## src/rtl/eco_sweep_arb_pkg.sv

```systemverilog
// Shared types and constants for the eco_sweep_arb block: FSM states, stage tag kinds,
// sweep length, signature width and the signature fold helper.
package eco_pkg;

    localparam int SWEEP_LEN = 256;
    localparam int SIG_W     = 8;

    typedef enum logic [1:0] {
        IDLE  = 2'd0,
        SWEEP = 2'd1,
        DRAIN = 2'd2,
        DONE  = 2'd3
    } state_e;

    typedef enum logic {
        REQ = 1'b0,
        SWP = 1'b1
    } kind_e;

    // Rotate-left by one, then fold the 4-bit result into the low nibble.
    function automatic logic [SIG_W-1:0] sigFold(input logic [SIG_W-1:0] sig,
                                                 input logic [3:0]       y);
        return {sig[SIG_W-2:0], sig[SIG_W-1]} ^ {{(SIG_W-4){1'b0}}, y};
    endfunction

endpackage

```

## src/rtl/eco_sweep_arb_if.sv

```systemverilog
// Bundle of requester handshakes, function-unit operands/result, response and sweep
// control signals; slave is the controller's view, master the stimulus side.
interface eco_sweep_arb_if;
    import eco_pkg::*;

    logic             r0_valid;
    logic             r0_ready;
    logic [3:0]       r0_a;
    logic [3:0]       r0_b;
    logic             r1_valid;
    logic             r1_ready;
    logic [3:0]       r1_a;
    logic [3:0]       r1_b;
    logic [3:0]       fu_a;
    logic [3:0]       fu_b;
    logic [3:0]       fu_y;
    logic             rsp_valid;
    logic             rsp_id;
    logic [3:0]       rsp_y;
    logic             sweep_start;
    logic             sweep_busy;
    logic             sweep_done;
    logic [SIG_W-1:0] sweep_sig;

    modport slave (
        input  r0_valid, r0_a, r0_b, r1_valid, r1_a, r1_b, fu_y, sweep_start,
        output r0_ready, r1_ready, fu_a, fu_b, rsp_valid, rsp_id, rsp_y,
               sweep_busy, sweep_done, sweep_sig
    );

    modport master (
        output r0_valid, r0_a, r0_b, r1_valid, r1_a, r1_b, fu_y, sweep_start,
        input  r0_ready, r1_ready, fu_a, fu_b, rsp_valid, rsp_id, rsp_y,
               sweep_busy, sweep_done, sweep_sig
    );

endinterface

```

## src/rtl/eco_rr_arb2.sv

```systemverilog
// Two-way round-robin arbiter: one-hot grant from a valid vector, holding the id of
// the last winner so a tie goes to the other requester.
module eco_rr_arb2
    import eco_pkg::*;
(
    input  logic       clk,
    input  logic       rst,
    input  logic [1:0] valid_i,
    input  logic       enable_i,
    output logic [1:0] grant_o
);

    logic last_q;
    logic last_d;
    logic [1:0] grant;

    always_comb begin
        grant = 2'b00;
        if (enable_i) begin
            if (valid_i == 2'b11) begin
                grant = last_q ? 2'b01 : 2'b10;
            end else begin
                grant = valid_i;
            end
        end
        last_d = last_q;
        if (|grant) begin
            last_d = grant[1];
        end
    end

    // Starting at 1 makes requester 0 win the very first tie.
    always_ff @(posedge clk) begin
        if (rst) begin
            last_q <= 1'b1;
        end else begin
            last_q <= last_d;
        end
    end

    assign grant_o = grant;

endmodule

```

## src/rtl/eco_sweep_arb.sv

```systemverilog
// Time-shares one 4-bit function unit between two requesters and, when ECO_SWEEP_EN is
// defined, runs an exhaustive 256-pair sweep folding results into a signature.
module eco_sweep_arb
    import eco_pkg::*;
(
    input  logic           clk,
    input  logic           rst,
    eco_sweep_arb_if.slave bus
);

    logic [1:0] reqVec;
    logic [1:0] grant;
    logic       arbEn;
    logic       xfer;
    logic       xferId;

    logic [3:0] fuA_q;
    logic [3:0] fuB_q;
    logic       s1Valid_q;
    logic       s1Id_q;
    kind_e      s1Kind_q;
    logic       rspValid_q;
    logic       rspId_q;
    logic [3:0] rspY_q;

`ifdef ECO_SWEEP_EN
    state_e           state_q;
    logic [7:0]       cnt_q;
    logic [SIG_W-1:0] sig_q;

    assign arbEn = (state_q == IDLE) && !rst;
`else
    logic unusedStart;

    assign unusedStart = bus.sweep_start;
    assign arbEn       = !rst;
`endif

    assign reqVec = {bus.r1_valid, bus.r0_valid};

    eco_rr_arb2 u_arb (
        .clk      (clk),
        .rst      (rst),
        .valid_i  (reqVec),
        .enable_i (arbEn),
        .grant_o  (grant)
    );

    assign xfer   = |grant;
    assign xferId = grant[1];

    // Stage 1 latches operands, stage 2 captures the unit's result one edge later;
    // sweep issue overrides stage 1 while the FSM is outside IDLE.
    always_ff @(posedge clk) begin
        if (rst) begin
            fuA_q      <= '0;
            fuB_q      <= '0;
            s1Valid_q  <= 1'b0;
            s1Id_q     <= 1'b0;
            s1Kind_q   <= REQ;
            rspValid_q <= 1'b0;
            rspId_q    <= 1'b0;
            rspY_q     <= '0;
`ifdef ECO_SWEEP_EN
            state_q    <= IDLE;
            cnt_q      <= '0;
            sig_q      <= '0;
`endif
        end else begin
            rspValid_q <= s1Valid_q && (s1Kind_q == REQ);
            if (s1Valid_q && (s1Kind_q == REQ)) begin
                rspY_q  <= bus.fu_y;
                rspId_q <= s1Id_q;
            end

            s1Valid_q <= xfer;
            if (xfer) begin
                fuA_q    <= xferId ? bus.r1_a : bus.r0_a;
                fuB_q    <= xferId ? bus.r1_b : bus.r0_b;
                s1Id_q   <= xferId;
                s1Kind_q <= REQ;
            end

`ifdef ECO_SWEEP_EN
            if (s1Valid_q && (s1Kind_q == SWP)) begin
                sig_q <= sigFold(sig_q, bus.fu_y);
            end

            case (state_q)
                IDLE: begin
                    if (bus.sweep_start) begin
                        state_q <= SWEEP;
                        cnt_q   <= '0;
                        sig_q   <= '0;
                    end
                end
                SWEEP: begin
                    fuA_q     <= cnt_q[7:4];
                    fuB_q     <= cnt_q[3:0];
                    s1Valid_q <= 1'b1;
                    s1Kind_q  <= SWP;
                    cnt_q     <= cnt_q + 8'd1;
                    if (cnt_q == 8'(SWEEP_LEN - 1)) begin
                        state_q <= DRAIN;
                    end
                end
                DRAIN: begin
                    state_q <= DONE;
                end
                default: begin
                    state_q <= IDLE;
                end
            endcase
`endif
        end
    end

    assign bus.r0_ready  = grant[0];
    assign bus.r1_ready  = grant[1];
    assign bus.fu_a      = fuA_q;
    assign bus.fu_b      = fuB_q;
    assign bus.rsp_valid = rspValid_q;
    assign bus.rsp_id    = rspId_q;
    assign bus.rsp_y     = rspY_q;

`ifdef ECO_SWEEP_EN
    assign bus.sweep_busy = (state_q != IDLE);
    assign bus.sweep_done = (state_q == DONE);
    assign bus.sweep_sig  = sig_q;
`else
    assign bus.sweep_busy = 1'b0;
    assign bus.sweep_done = 1'b0;
    assign bus.sweep_sig  = '0;
`endif

endmodule

```

## src/flat_wrapper.sv

```systemverilog
// flat-port wrapper written by rule: the top's interface ports become plain ports
module eco_sweep_arb_flat import eco_pkg::*;
  (clk, rst, bus_r0_valid, bus_r0_a, bus_r0_b, bus_r1_valid, bus_r1_a, bus_r1_b, bus_fu_y, bus_sweep_start, bus_r0_ready, bus_r1_ready, bus_fu_a, bus_fu_b, bus_rsp_valid, bus_rsp_id, bus_rsp_y, bus_sweep_busy, bus_sweep_done, bus_sweep_sig);
  eco_sweep_arb_if bus_i ();
  input  logic clk;
  input  logic rst;
  input wire logic [$bits(bus_i.r0_valid)-1:0] bus_r0_valid;
  input wire logic [$bits(bus_i.r0_a)-1:0] bus_r0_a;
  input wire logic [$bits(bus_i.r0_b)-1:0] bus_r0_b;
  input wire logic [$bits(bus_i.r1_valid)-1:0] bus_r1_valid;
  input wire logic [$bits(bus_i.r1_a)-1:0] bus_r1_a;
  input wire logic [$bits(bus_i.r1_b)-1:0] bus_r1_b;
  input wire logic [$bits(bus_i.fu_y)-1:0] bus_fu_y;
  input wire logic [$bits(bus_i.sweep_start)-1:0] bus_sweep_start;
  output wire logic [$bits(bus_i.r0_ready)-1:0] bus_r0_ready;
  output wire logic [$bits(bus_i.r1_ready)-1:0] bus_r1_ready;
  output wire logic [$bits(bus_i.fu_a)-1:0] bus_fu_a;
  output wire logic [$bits(bus_i.fu_b)-1:0] bus_fu_b;
  output wire logic [$bits(bus_i.rsp_valid)-1:0] bus_rsp_valid;
  output wire logic [$bits(bus_i.rsp_id)-1:0] bus_rsp_id;
  output wire logic [$bits(bus_i.rsp_y)-1:0] bus_rsp_y;
  output wire logic [$bits(bus_i.sweep_busy)-1:0] bus_sweep_busy;
  output wire logic [$bits(bus_i.sweep_done)-1:0] bus_sweep_done;
  output wire logic [$bits(bus_i.sweep_sig)-1:0] bus_sweep_sig;
  assign bus_i.r0_valid = bus_r0_valid;
  assign bus_i.r0_a = bus_r0_a;
  assign bus_i.r0_b = bus_r0_b;
  assign bus_i.r1_valid = bus_r1_valid;
  assign bus_i.r1_a = bus_r1_a;
  assign bus_i.r1_b = bus_r1_b;
  assign bus_i.fu_y = bus_fu_y;
  assign bus_i.sweep_start = bus_sweep_start;
  assign bus_r0_ready = bus_i.r0_ready;
  assign bus_r1_ready = bus_i.r1_ready;
  assign bus_fu_a = bus_i.fu_a;
  assign bus_fu_b = bus_i.fu_b;
  assign bus_rsp_valid = bus_i.rsp_valid;
  assign bus_rsp_id = bus_i.rsp_id;
  assign bus_rsp_y = bus_i.rsp_y;
  assign bus_sweep_busy = bus_i.sweep_busy;
  assign bus_sweep_done = bus_i.sweep_done;
  assign bus_sweep_sig = bus_i.sweep_sig;
  eco_sweep_arb u_core (.clk(clk), .rst(rst), .bus(bus_i));
endmodule
```

## config.mk

```make
export PLATFORM = ihp-sg13g2
export DESIGN_NAME = eco_sweep_arb_flat
export DESIGN_NICKNAME = d
export VERILOG_FILES = /design/src/rtl/eco_sweep_arb_pkg.sv /design/src/rtl/eco_sweep_arb_if.sv /design/src/rtl/eco_rr_arb2.sv /design/src/rtl/eco_sweep_arb.sv /design/src/flat_wrapper.sv
export SDC_FILE = /design/constraint.sdc
export NUM_CORES = 1
export LEC_CHECK = 0
export BUFFER_PORTS_ARGS = -buffer_cell sg13g2_buf_4
export CAP_MARGIN = 20
export CORE_AREA = 18 18 81 84
export CTS_CLUSTER_DIAMETER = 150
export DETAILED_ROUTE_END_ITERATION = 12
export DIE_AREA = 0 0 99 102
export GPL_TIMING_DRIVEN = 1
export PLACE_DENSITY = 0.83
export SLEW_MARGIN = 20
export SYNTH_ARGS = -nofsm -noshare
export SYNTH_HDL_FRONTEND = slang
export SYNTH_SLANG_ARGS = --single-unit
```

## constraint.sdc

```tcl
create_clock -name clk -period 1 [get_ports clk]
set_input_delay 0.3 -clock clk [delete_from_list [all_inputs] [get_ports clk]]
set_output_delay 0.3 -clock clk [all_outputs]
set_load 0.01 [all_outputs]
```

-- After elaboration in Yosys (flattened, before gate mapping)
Index checks and enable logic that the tools add are counted.
- equal/unequal tests: 1
- mux-type cells: 5
- reduce and logical (&&, ||, !) cells: 1
- operator list (operator ; count):
    $mux 4 ; 2
    $mux 2 ; 3
    $eq 2x2->1 const B ; 1
    $reduce_or 2->1 ; 1
- register bits after elaboration: 17
- output and inout bits: 26

-- Depth between registers and ports, before layout
Gate-level depths: netlist (run 1).
- depth after elaboration: 4
- depth in mapped cells: 4

-- Hierarchy
Synthesis (run 1) repeated with hierarchy kept, for this count alone.
- cells, all modules: 98
- area, all modules: 1636.6 um^2
- by module, submodules not included (module ; times used ; cells each ; area an instance (um^2)):
    eco_sweep_arb ; 1 ; 88 ; 1507.8
    eco_rr_arb2 ; 1 ; 10 ; 128.8

-- Worst setup path before layout (run 1)
Ideal clock, no wire load.
- kind: input to output
- from: input rst
- to: output bus_r0_ready
- arrival: 694 ps
- data required time: 700 ps
- setup slack: 6 ps
- stages: 3
- buffers on the path: 2
- path through: buf_2 -> buf_1 -> nor3_1
- cells in the longest elaborated chain, start to end: 1
- ends and longest elaborated chain (element ; RTL line ; RTL):
    start, declared ; flat_wrapper.sv:6 ; input logic rst;
    $mux 2 ; eco_rr_arb2.sv:19 ; if (enable_i) begin
    end, declared ; flat_wrapper.sv:15 ; output wire logic [$bits(bus_i.r0_ready)-1:0] bus_r0_ready;
No other way between the ends.

-- Worst setup path after layout (run 1)
- from: input bus_r1_valid
- to: output bus_r1_ready
- cells in the longest elaborated chain, start to end: 3
- ends and longest elaborated chain (element ; RTL line ; RTL):
    start, declared ; flat_wrapper.sv:10 ; input wire logic [$bits(bus_i.r1_valid)-1:0] bus_r1_valid;
    $eq 2x2->1 ; eco_rr_arb2.sv:20 ; if (valid_i == 2'b11) begin
    $mux 2 * ; eco_rr_arb2.sv:20 ;
    $mux 2 * ; eco_rr_arb2.sv:19 ;
    end, declared ; flat_wrapper.sv:16 ; output wire logic [$bits(bus_i.r1_ready)-1:0] bus_r1_ready;
Mark *: on every way between the ends. The rest lies on a longest branch, timed or not.

==> results.py, run 1 <==
metrics = {
    "worst_setup_path": {
        "r2r_slack_ns": 0.17,
        "cp.required_ns": 0.70,
        "worst_setup_path_start_kind": "primary input",
        "worstPathMaxFanout": 3,
        "crit_top_cell": "buf_4",
        "r2r-end": "u_core.bus.fu_b[3]",
        "slowest_stage": "nor2b_2",
        "worstPathCellList": "buf_4 > nor2b_2 > and2_1 > buf_4",
        "path_delay_family": "simple AND/OR/NAND/NOR gates",
        "worstSetupPathType": "primary input to primary output",
        "critPathMaxStageDelay_ns": 0.11,
        "cp.arrival_ns": 0.67,
        "rr_startpoint": "u_core.u_arb.last_q",
        "crit_buf_inv": 2,
        "r2r_cells": 5,
        "crit_path_end_kind": "primary output",
    },
    "run": {
        "drv_cap": 0,
    },
    "placed_design": {
        "gp_congestion": 0.514,
        "io_buffer_count": 39,
        "hpwlAfterDp_mm": 3.25,
    },
    "route": {
        "drc_errors": 0,
        "wl_per_cell_um": 22.2,
        "detail_route.vias_per_cell": 4.97,
        "wirelength_mm": 3.96,
        "postRouteAntennaNets": 0,
        "drt-pass1-iter-count": 4,
        "drt-initial-drc-count": 54,
        "metal4_length_um": 119,
        "wirelength_metal2_mm": 2.33,
        "via_count": 884,
        "wl_metal3_mm": 1.51,
    },
    "timing": {
        "rsz0062_at_grt": "no",
        "fin_hold_ws_ns": 0.269,
        "fmax_ghz": 1.03,
        "slew_headroom_pct": 88.6,
        "fin_crit_ns": 0.971,
        "setup_viol": 0,
        "worst_pin_slew_ns": 0.287,
        "drv_slew": 0,
        "post-route-period-util_pct": 97.1,
        "finalClockSkew_ns": 0.00661,
        "fanout_violations": 0,
        "hold_violations": 0,
    },
    "synth": {
        "ys_seq_area_share_pct": 48.7,
        "ys_ff_latch": 17,
        "synth_commonest_cells": "17 x dfrbpq_1, 14 x nand2b_1, 12 x buf_1, 9 x and2_1",
        "yosysWarningCount": 1,
        "ys.flop_type": "dfrbpq_1",
        "synth_compound_gate_area_share_pct": 11.1,
        "yosysTopAreaCell": "dfrbpq_1",
        "synth_most_common_cell": "dfrbpq_1",
        "synthXorXnorAreaFrac_pct": 0,
        "syn-instance-count": 104,
        "synth-simple-area-share_pct": 30.5,
        "muxShareOfSynthArea_pct": 0,
        "synth_top_area_share_pct": 48.7,
        "avgSynthCellArea_um2": 16.4,
        "synth_comb_area_leader": "simple AND/OR/NAND/NOR gates",
        "netlist_area_um2": 1710,
        "synth.distinct_cells": 23,
        "synth_area_leaders": "dfrbpq_1 49%, nand2b_1 7.4%, a221oi_1 6.8%",
    },
    "clocking": {
        "cts_tree": "built",
        "ctsHoldBuffers": 0,
        "numCtsBuffers": 5,
        "insertion_delay_ns": 0.19,
        "clock_sinks": 17,
        "htreeDepth": 2,
        "clock_tree.buffer_depth": 2,
        "cts_root_buf": "buf_2",
        "path_clk_slew_ns": 0.06,
    },
    "global_routing": {
        "antenna_found_initial": 0,
        "grt_pass1_wl_mm": 6.10,
        "track_usage_pct": 5.68,
        "grt_pass1_vias": 949,
        "grt_start_max_net_pins": 9,
        "overflow": 0,
    },
    "power": {
        "p_per_area_nw_per_um2": 585,
        "p_total_mw": 1.50,
        "peakVddDrop_uv": 4210,
        "p_leak_nw": 108,
    },
    "hold_path": {
        "min-delay-start": "bus_fu_y[0]",
        "hp-class": "primary input to register",
        "whs_endpoint": "u_core.bus.rsp_y[0]",
        "hold_path_depth": 3,
    },
    "layout": {
        "syn_to_final_growth_pct": 49.9,
        "final_nets": 202,
        "drive_gt1_share_pct": 30.3,
        "antennaDiodeCount": 0,
        "utilization_pct": 63.9,
    },
    "floorplan": {
        "die-height_um": 102,
        "nWellTaps": 0,
        "dieArea_um2": 10100,
        "row_count": 17,
        "ios": 51,
        "core_area_um2": 4010,
        "start_util_pct": 42.6,
        "die_w_um": 99,
    },
    "status": {
        "run_status": "complete, no violations",
    },
}
## cells by family after synthesis
kind of cell,Yosys count
AND/OR/NAND/NOR,51
buffers and inverters,18
flip-flops,17
AO/OA/AOI/OAI,16
other,2
## through the flow
stage | setup WS [ns] | cell area (um2) | setup TNS, ns | std cells
after floorplan | 0.00602 | 1890 | 0 | 129
after global placement | -0.0347 | 2460 | -0.267 | 166
after detailed placement | -0.0617 | 2460 | -0.428 | 166
after CTS | 0.00996 | 2530 | 0 | 174
after global routing | 0.00188 | 2560 | 0 | 178
final | 0.0290 | 2560 | 0 | 178
## cell usage in the layout, fill, tap and decap left out, types with 5 or more instances in the layout
master    count
a21oi_1       6
a221oi_1      8
and2_1        9
and3_1        8
buf_1        14
buf_2         6
buf_4        40
dfrbpq_1     16
nand2_1       5
nand2b_1     14
or3_1         8
tiehi        17
tielo        10
## layout make-up
| type | instances | area [um2] |
|---|---|---|
| inverters | 2 | 12.7 |
| flip-flops and latches | 17 | 835 |
| clock inverters | 3 | 16.3 |
| repair buffers | 57 | 738 |
| fillers | 216 | 1450 |
| multi-input cells | 67 | 719 |
| clock buffers | 5 | 45.4 |
| tie cells | 27 | 196 |
## metal layers
layer,vias up,GRT usage [%],part of all wire [%]
Metal1,479,-,-
Metal2,378,15.5,59
Metal3,27,7.88,38
Metal4,0,0.188,3.0
Metal5,-,0,0
## worst max-delay path by stage
stage,startpoint,end,slack (ns),cells past startpoint
2_1_floorplan,rst,bus_r0_ready,0.006,3
3_3_place_gp,bus_r1_valid,u_core.bus.fu_a[2],-0.03,5
3_5_place_dp,bus_r1_valid,u_core.bus.fu_a[1],-0.06,5
4_1_cts,bus_r1_valid,bus_r1_ready,0.01,4
5_1_grt,u_core.u_arb.last_q,bus_r0_ready,0.002,3
6_report,bus_r1_valid,bus_r1_ready,0.03,4
## report_power, final
group / total, mW / internal [mW] / switching (mW)
Sequential: 0.983 / 0.967 / 0.0163
Clock: 0.270 / 0.108 / 0.161
Combinational: 0.246 / 0.143 / 0.103
Total: 1.50 / 1.22 / 0.281
## tightest hold or removal path: stages
cell and delay (ns):
buf_4 0.05, nand2_1 0.03, a21oi_1 0.04
## sequential cells by signal (all words and copies together) (netlist names)
| name | cells |
|---|---|
| u_core.bus.fu_a | 4 |
| u_core.bus.fu_b | 4 |
| u_core.bus.rsp_y | 4 |
| u_core.bus.rsp_id | 1 |
| u_core.bus.rsp_valid | 1 |
| u_core.s1Id_q | 1 |
| u_core.s1Valid_q | 1 |
| u_core.u_arb.last_q | 1 |
## timing repair
item | in CTS | in global routing
pin swaps | 0 | 0
setup endpoints to repair | 1 | 2
resized for setup | 2 | 0
setup buffers | 0 | 4
Note: power is estimated with default switching activity, not from simulation.
==> run 2, diff against run 1 <==
Settings changed: ABC_AREA from default to 1.
==> run 2 against run 1 <==
Combinational power rose by 22%. Hold slack improved by 0.0028 ns. Non-clock buffer count rose by 4. Synthesized cell count rose by 25%. Clock-buffer cell count did not move. Cell count rose by 18%. Critical path depth rose by 2. Synthesized area rose by 0.74%. Largest cell class unchanged.
==> results.py, run 2 <==
metrics = {
    "floorplan": {
        "start_util_pct": 42.9,
        "die-height_um": 102,
        "core_area_um2": 4010,
        "die_w_um": 99,
        "nWellTaps": 0,
        "row_count": 17,
        "ios": 51,
        "dieArea_um2": 10100,
    },
    "power": {
        "p_per_area_nw_per_um2": 597,
        "peakVddDrop_uv": 3180,
        "p_leak_nw": 103,
    },
    "global_routing": {
        "antenna_found_initial": 0,
        "grt_pass1_wl_mm": 6.61,
        "overflow": 0,
        "grt_pass1_vias": 952,
        "grt_start_max_net_pins": 9,
        "track_usage_pct": 6.26,
    },
    "worst_setup_path": {
        "slowest_stage": "buf_4",
        "cp.arrival_ns": 0.67,
        "crit_path_end_kind": "primary output",
        "r2r-end": "u_core.bus.fu_a[3]",
        "critPathMaxStageDelay_ns": 0.07,
        "r2r_slack_ns": 0.08,
        "cp.required_ns": 0.70,
        "rr_startpoint": "u_core.u_arb.last_q",
        "r2r_cells": 8,
        "worstPathCellList": "buf_4 > inv_1 > nor2_1 > nand2_2 > inv_2 > buf_8",
        "worstSetupPathType": "primary input to primary output",
        "worst_setup_path_start_kind": "primary input",
        "worstPathMaxFanout": 2,
    },
    "synth": {
        "yosysTopAreaCell": "dfrbpq_1",
        "synth_area_leaders": "dfrbpq_1 48%, nand2_1 11%, nand3_1 9.0%",
        "ys.flop_type": "dfrbpq_1",
        "syn-instance-count": 130,
        "synth_commonest_cells": "26 x nand2_1, 18 x inv_1, 17 x dfrbpq_1, 17 x nand3_1, 11 x buf_1",
        "ys_seq_area_share_pct": 48.4,
        "synth_most_common_cell": "nand2_1",
        "ys_ff_latch": 17,
        "yosysWarningCount": 1,
        "netlist_area_um2": 1720,
        "synth_top_area_share_pct": 48.4,
        "avgSynthCellArea_um2": 13.2,
        "synth.distinct_cells": 16,
    },
    "layout": {
        "antennaDiodeCount": 0,
        "layout_commonest_cell": "buf_4",
        "final_nets": 234,
        "nFillCells": 216,
        "drive_gt1_share_pct": 29.0,
        "syn_to_final_growth_pct": 53.0,
        "final_cell_mix": "38 x buf_4, 24 x nand2_1, 18 x inv_1",
    },
    "timing": {
        "slew_headroom_pct": 94.0,
        "post-route-period-util_pct": 96.7,
        "fmax_ghz": 1.03,
        "finalClockSkew_ns": 0.0140,
        "hold_violations": 0,
        "rsz0062_at_grt": "yes",
        "worst_pin_slew_ns": 0.151,
        "setup_viol": 0,
        "fin_hold_ws_ns": 0.272,
        "fanout_violations": 0,
        "fin_ws_ns": 0.0335,
        "drv_slew": 0,
        "fin_crit_ns": 0.967,
    },
    "clocking": {
        "ctsHoldBuffers": 0,
        "path_clk_slew_ns": 0.05,
        "clock_sinks": 17,
        "insertion_delay_ns": 0.20,
        "cts_tree": "built",
        "clock_tree.buffer_depth": 2,
        "cts_root_buf": "buf_2",
        "htreeDepth": 2,
        "numCtsBuffers": 5,
    },
    "route": {
        "postRouteAntennaNets": 0,
        "via_count": 944,
        "drt-pass1-iter-count": 5,
        "wirelength_mm": 4.14,
        "drc_errors": 0,
        "detail_route.vias_per_cell": 4.50,
        "wl_per_cell_um": 19.7,
        "drt-initial-drc-count": 93,
    },
    "placed_design": {
        "io_buffer_count": 39,
        "gp_congestion": 0.564,
        "place_ws_ns": -0.0853,
        "hpwlAfterDp_mm": 3.32,
    },
    "hold_path": {
        "whs_endpoint": "u_core.bus.rsp_y[0]",
        "min-delay-start": "bus_fu_y[0]",
        "hold_path_depth": 3,
        "hp-class": "primary input to register",
    },
    "status": {
        "run_status": "complete, no violations",
    },
    "run": {
        "drv_cap": 0,
    },
}
[run 2: cell count changes after synthesis, moves of 8 or more]
cell / change
a221oi_1: -8
inv_1: +17
nor2b_1: +8
nand2_1: +21
or3_1: -8
and3_1: -8
nand2b_1: -14
nor2_1: +8
nand3_1: +17
and2_1: -9
[run 2: kinds of logic after synthesis]
family	Yosys count	share of synthesized area [%]
AO/OA/AOI/OAI	11	5.80
buffers and inverters	33	13.0
flip-flops	17	48.4
other	2	0.843
AND/OR/NAND/NOR	67	32.0
[run 2: critical path: cells and delay by family]
kind	cells	cell delay [ns]
buf+inv	4	0.22
simple gates	2	0.14
[run 2: layout make-up]
cell class / count / area (um2) / share of cell area (%)
timing repair buffer: 61 / 758 / 28.8
sequential: 17 / 835 / 31.7
multi-input combinational: 78 / 659 / 25.0
clock inverter: 3 / 16.3 / 0.620
tie: 27 / 196 / 7.44
inverter: 19 / 125 / 4.75
clock buffer: 5 / 45.4 / 1.72
[run 2: repair_timing]
| item | CTS | global route |
|---|---|---|
| resized for setup | 3 | 8 |
| pin swaps | 2 | 0 |
| setup endpoints to repair | 2 | 9 |
| setup buffers | 3 | 2 |
[run 2: worst max-delay path by stage]
stage	startpoint	to	slack, ns	cells past startpoint
final	bus_r0_valid	bus_r0_ready	0.03	6
after global routing	u_core.u_arb.last_q	bus_r0_ready	-0.03	5
after CTS	u_core.u_arb.last_q	bus_r0_ready	-0.005	5
after detailed placement	bus_r1_valid	u_core.bus.fu_b[1]	-0.09	8
after global placement	bus_r1_valid	u_core.bus.fu_b[2]	-0.06	9
after floorplan	bus_r1_valid	bus_r1_ready	-0.03	5
[run 2: metrics by stage]
| step | utilization (%) | power (mW) | cell area, um2 | std cells | setup TNS (ns) |
|---|---|---|---|---|---|
| global placement | 62.2 | 1.29 | 2490 | 197 | -0.374 |
| detailed placement | 62.2 | 1.30 | 2490 | 197 | -0.623 |
| floorplan | - | 1.15 | 1930 | 155 | -0.0338 |
| finish | 65.7 | 1.57 | 2630 | 210 | 0 |
| global route | 65.7 | 1.65 | 2630 | 210 | -0.0362 |
| CTS | 64.5 | 1.57 | 2590 | 208 | -0.00502 |
[run 2: metal layers]
metal | vias up | GRT usage (%) | part of all wire, % | routed length [um]
Metal1 | 533 | - | - | -
Metal2 | 393 | 17.4 | 59 | 2450
Metal3 | 18 | 8.51 | 39 | 1610
Metal4 | 0 | 0 | 2.0 | 83
Metal5 | - | 0 | 0 | 0
[run 2: power by group]
group          switching, mW  internal (mW)
Sequential            0.0207          0.981
Clock                  0.163          0.108
Combinational          0.137          0.161
Total                  0.321           1.25
==> run 3, diff against run 2 <==
Settings changed: CAP_MARGIN 20 to 10, PLACE_DENSITY 0.83 to 0.82, SYNTH_HIERARCHICAL from default to 1.
==> run 3 against run 2 <==
Cell area is 3.5% lower. Register-to-register slack improved by 0.02 ns. Largest cell class unchanged. Critical endpoint is now bus_r1_ready. Hold slack improved by 0.00085 ns. Cell count decreased by 9.0%. Flip-flop and latch count is the same. Via count fell by 9.5%. Setup slack better by 0.021 ns. Power is 4.8% lower. Highest routed layer unchanged.
==> results.py, run 3 <==
metrics = {
    "status": {
        "run_status": "complete, no violations",
    },
    "floorplan": {
        "die-height_um": 102,
        "start_util_pct": 42.4,
        "die_w_um": 99,
        "dieArea_um2": 10100,
        "row_count": 17,
        "ios": 51,
        "nWellTaps": 0,
        "core_area_um2": 4010,
    },
    "layout": {
        "final_cell_mix": "40 x buf_4, 25 x nand2_1, 17 x nor2b_1, 17 x tiehi, 16 x dfrbpq_1",
        "utilization_pct": 63.4,
        "syn_to_final_growth_pct": 49.7,
        "nFillCells": 222,
        "layout_commonest_cell": "buf_4",
        "multi_input_area_um2": 622,
        "regArea_um2": 835,
        "drive_gt1_share_pct": 32.5,
        "finalNonFillerCells": 191,
        "antennaDiodeCount": 0,
        "final_nets": 215,
        "stdcell_area_um2": 2540,
    },
    "worst_setup_path": {
        "r2r-end": "u_core/bus.fu_a[3]",
        "worst_setup_path_start_kind": "primary input",
        "cp-startpoint": "rst",
        "r2r_cells": 8,
        "r2r_slack_ns": 0.10,
        "worstPathMaxFanout": 3,
        "cp.arrival_ns": 0.65,
        "cp.required_ns": 0.70,
        "crit_path_end_kind": "primary output",
        "rr_startpoint": "u_core/u_arb/last_q",
        "worstSetupPathType": "primary input to primary output",
    },
    "timing": {
        "slew_headroom_pct": 92.4,
        "fmax_ghz": 1.06,
        "fin_hold_ws_ns": 0.273,
        "finalClockSkew_ns": 0.00537,
        "setup_viol": 0,
        "post-route-period-util_pct": 94.6,
        "fin_crit_ns": 0.946,
        "worst_pin_slew_ns": 0.190,
        "hold_violations": 0,
        "fanout_violations": 0,
        "rsz0062_at_grt": "no",
        "drv_slew": 0,
    },
    "placed_design": {
        "gp_congestion": 0.573,
        "place_area_um2": 2450,
        "placedCellCount": 180,
        "io_buffer_count": 39,
        "hpwlAfterDp_mm": 3.22,
    },
    "route": {
        "drc_errors": 0,
        "drt-initial-drc-count": 67,
        "via_count": 854,
        "drt-pass1-iter-count": 4,
        "postRouteAntennaNets": 0,
        "wl_per_cell_um": 20.1,
        "detail_route.vias_per_cell": 4.47,
        "wirelength_mm": 3.84,
    },
    "hold_path": {
        "hp-class": "primary input to register",
        "min-delay-start": "bus_fu_y[3]",
        "hold_path_depth": 3,
        "whs_endpoint": "u_core/bus.rsp_y[3]",
    },
    "global_routing": {
        "overflow": 0,
        "grt_start_max_net_pins": 9,
        "antenna_found_initial": 0,
        "grt_pass1_vias": 936,
        "track_usage_pct": 5.92,
        "grt_pass1_wl_mm": 6.28,
    },
    "power": {
        "p_per_area_nw_per_um2": 589,
        "p_leak_nw": 109,
        "p_total_mw": 1.50,
        "power_frac_clock_pct": 17.8,
        "peakVddDrop_uv": 3570,
        "p_comb_share_pct": 16.5,
        "p_int_mw": 1.21,
        "seqPwrFrac_pct": 65.7,
        "power_switching_uw": 285,
        "swShare_pct": 19.0,
    },
    "synth": {
        "synth_most_common_cell": "nand2_1",
        "synth_area_leaders": "dfrbpq_1 49%, nand2_1 11%, nor2b_1 9.1%",
        "ys_ff_latch": 17,
        "synth_top_area_share_pct": 49.0,
        "syn-instance-count": 114,
        "avgSynthCellArea_um2": 14.9,
        "ys.flop_type": "dfrbpq_1",
        "netlist_area_um2": 1700,
        "yosysWarningCount": 5,
        "synth_commonest_cells": "25 x nand2_1, 17 x dfrbpq_1, 17 x nor2b_1, 11 x buf_1, 9 x nand3_1",
        "synth.distinct_cells": 17,
        "ys_seq_area_share_pct": 49.0,
        "yosysTopAreaCell": "dfrbpq_1",
    },
    "run": {
        "drv_cap": 0,
    },
    "clocking": {
        "cts_root_buf": "buf_2",
        "path_clk_slew_ns": 0.05,
        "htreeDepth": 2,
        "cts_tree": "built",
        "ctsHoldBuffers": 0,
        "clock_sinks": 17,
        "clock_tree.buffer_depth": 2,
        "insertion_delay_ns": 0.19,
        "numCtsBuffers": 5,
    },
}
[run 3: cell types whose count changed after synthesis, moves of 8 or more]
cell     change
nor2_1       -9
nor2b_1      +8
nand3_1      -8
inv_1       -11
[run 3: cell type report]
class	count	share of cell area [%]
Inverter	9	3.35
Clock inverter	3	0.642
Sequential cell	17	32.8
Timing Repair Buffer	59	29.2
Clock buffer	5	1.78
Multi-Input combinational cell	71	24.5
Tie cell	27	7.71
[run 3: metrics by stage]
step / setup WS (ns) / setup TNS (ns)
finish: 0.0544 / 0
global route: 0.00874 / 0
CTS: 0.0262 / 0
detailed placement: -0.116 / -0.902
global placement: -0.0659 / -0.528
floorplan: -0.0247 / -0.153
[run 3: power by group through the flow]
stage / clock (mW) / sequential [mW] / combinational [mW]
3_3_place_gp: 0 / 0.996 / 0.233
5_1_grt: 0.314 / 0.985 / 0.274
2_1_floorplan: 0 / 0.999 / 0.126
3_5_place_dp: 0 / 0.997 / 0.241
6_report: 0.266 / 0.983 / 0.248
4_1_cts: 0.275 / 0.984 / 0.244
[run 3: per-layer routing]
| metal | global-route usage, % | vias up | wire length, um |
|---|---|---|---|
| Metal4 | 0 | 0 | 31 |
| Metal1 | - | 486 | - |
| Metal2 | 15.6 | 358 | 2150 |
| Metal3 | 8.81 | 10 | 1660 |
| Metal5 | 0 | - | 0 |
[run 3: worst max-delay path by stage]
stage                          to  slack [ns]  cells past startpoint
3_5_place_dp   u_core/bus.fu_a[3]       -0.12                      9
5_1_grt              bus_r0_ready       0.009                      3
3_3_place_gp   u_core/bus.fu_a[2]       -0.07                      9
2_1_floorplan  u_core/bus.fu_a[0]       -0.02                      9
4_1_cts        u_core/bus.fu_a[3]        0.03                     10
6_report             bus_r1_ready        0.05                      5
[run 3: timing repair]
action                                  in CTS  in global routing
setup buffers                                2                  1
resized for setup                            1                  2
pin swaps                                    1                  0
endpoints found under the setup margin       2                  7
[run 3: cell families after synthesis]
family | count (synthesis) | synth area share, %
AOI/OAI and AO/OA | 14 | 7.80
buffers and inverters | 23 | 13.7
other | 3 | 1.28
DFF | 17 | 49.0
and+or+nand+nor | 57 | 28.2
[run 3: critical path, stage by stage]
cell	delay, ns
buf_4	0.08
inv_16	0.03
nand2_2	0.05
a21oi_2	0.07
buf_4	0.11
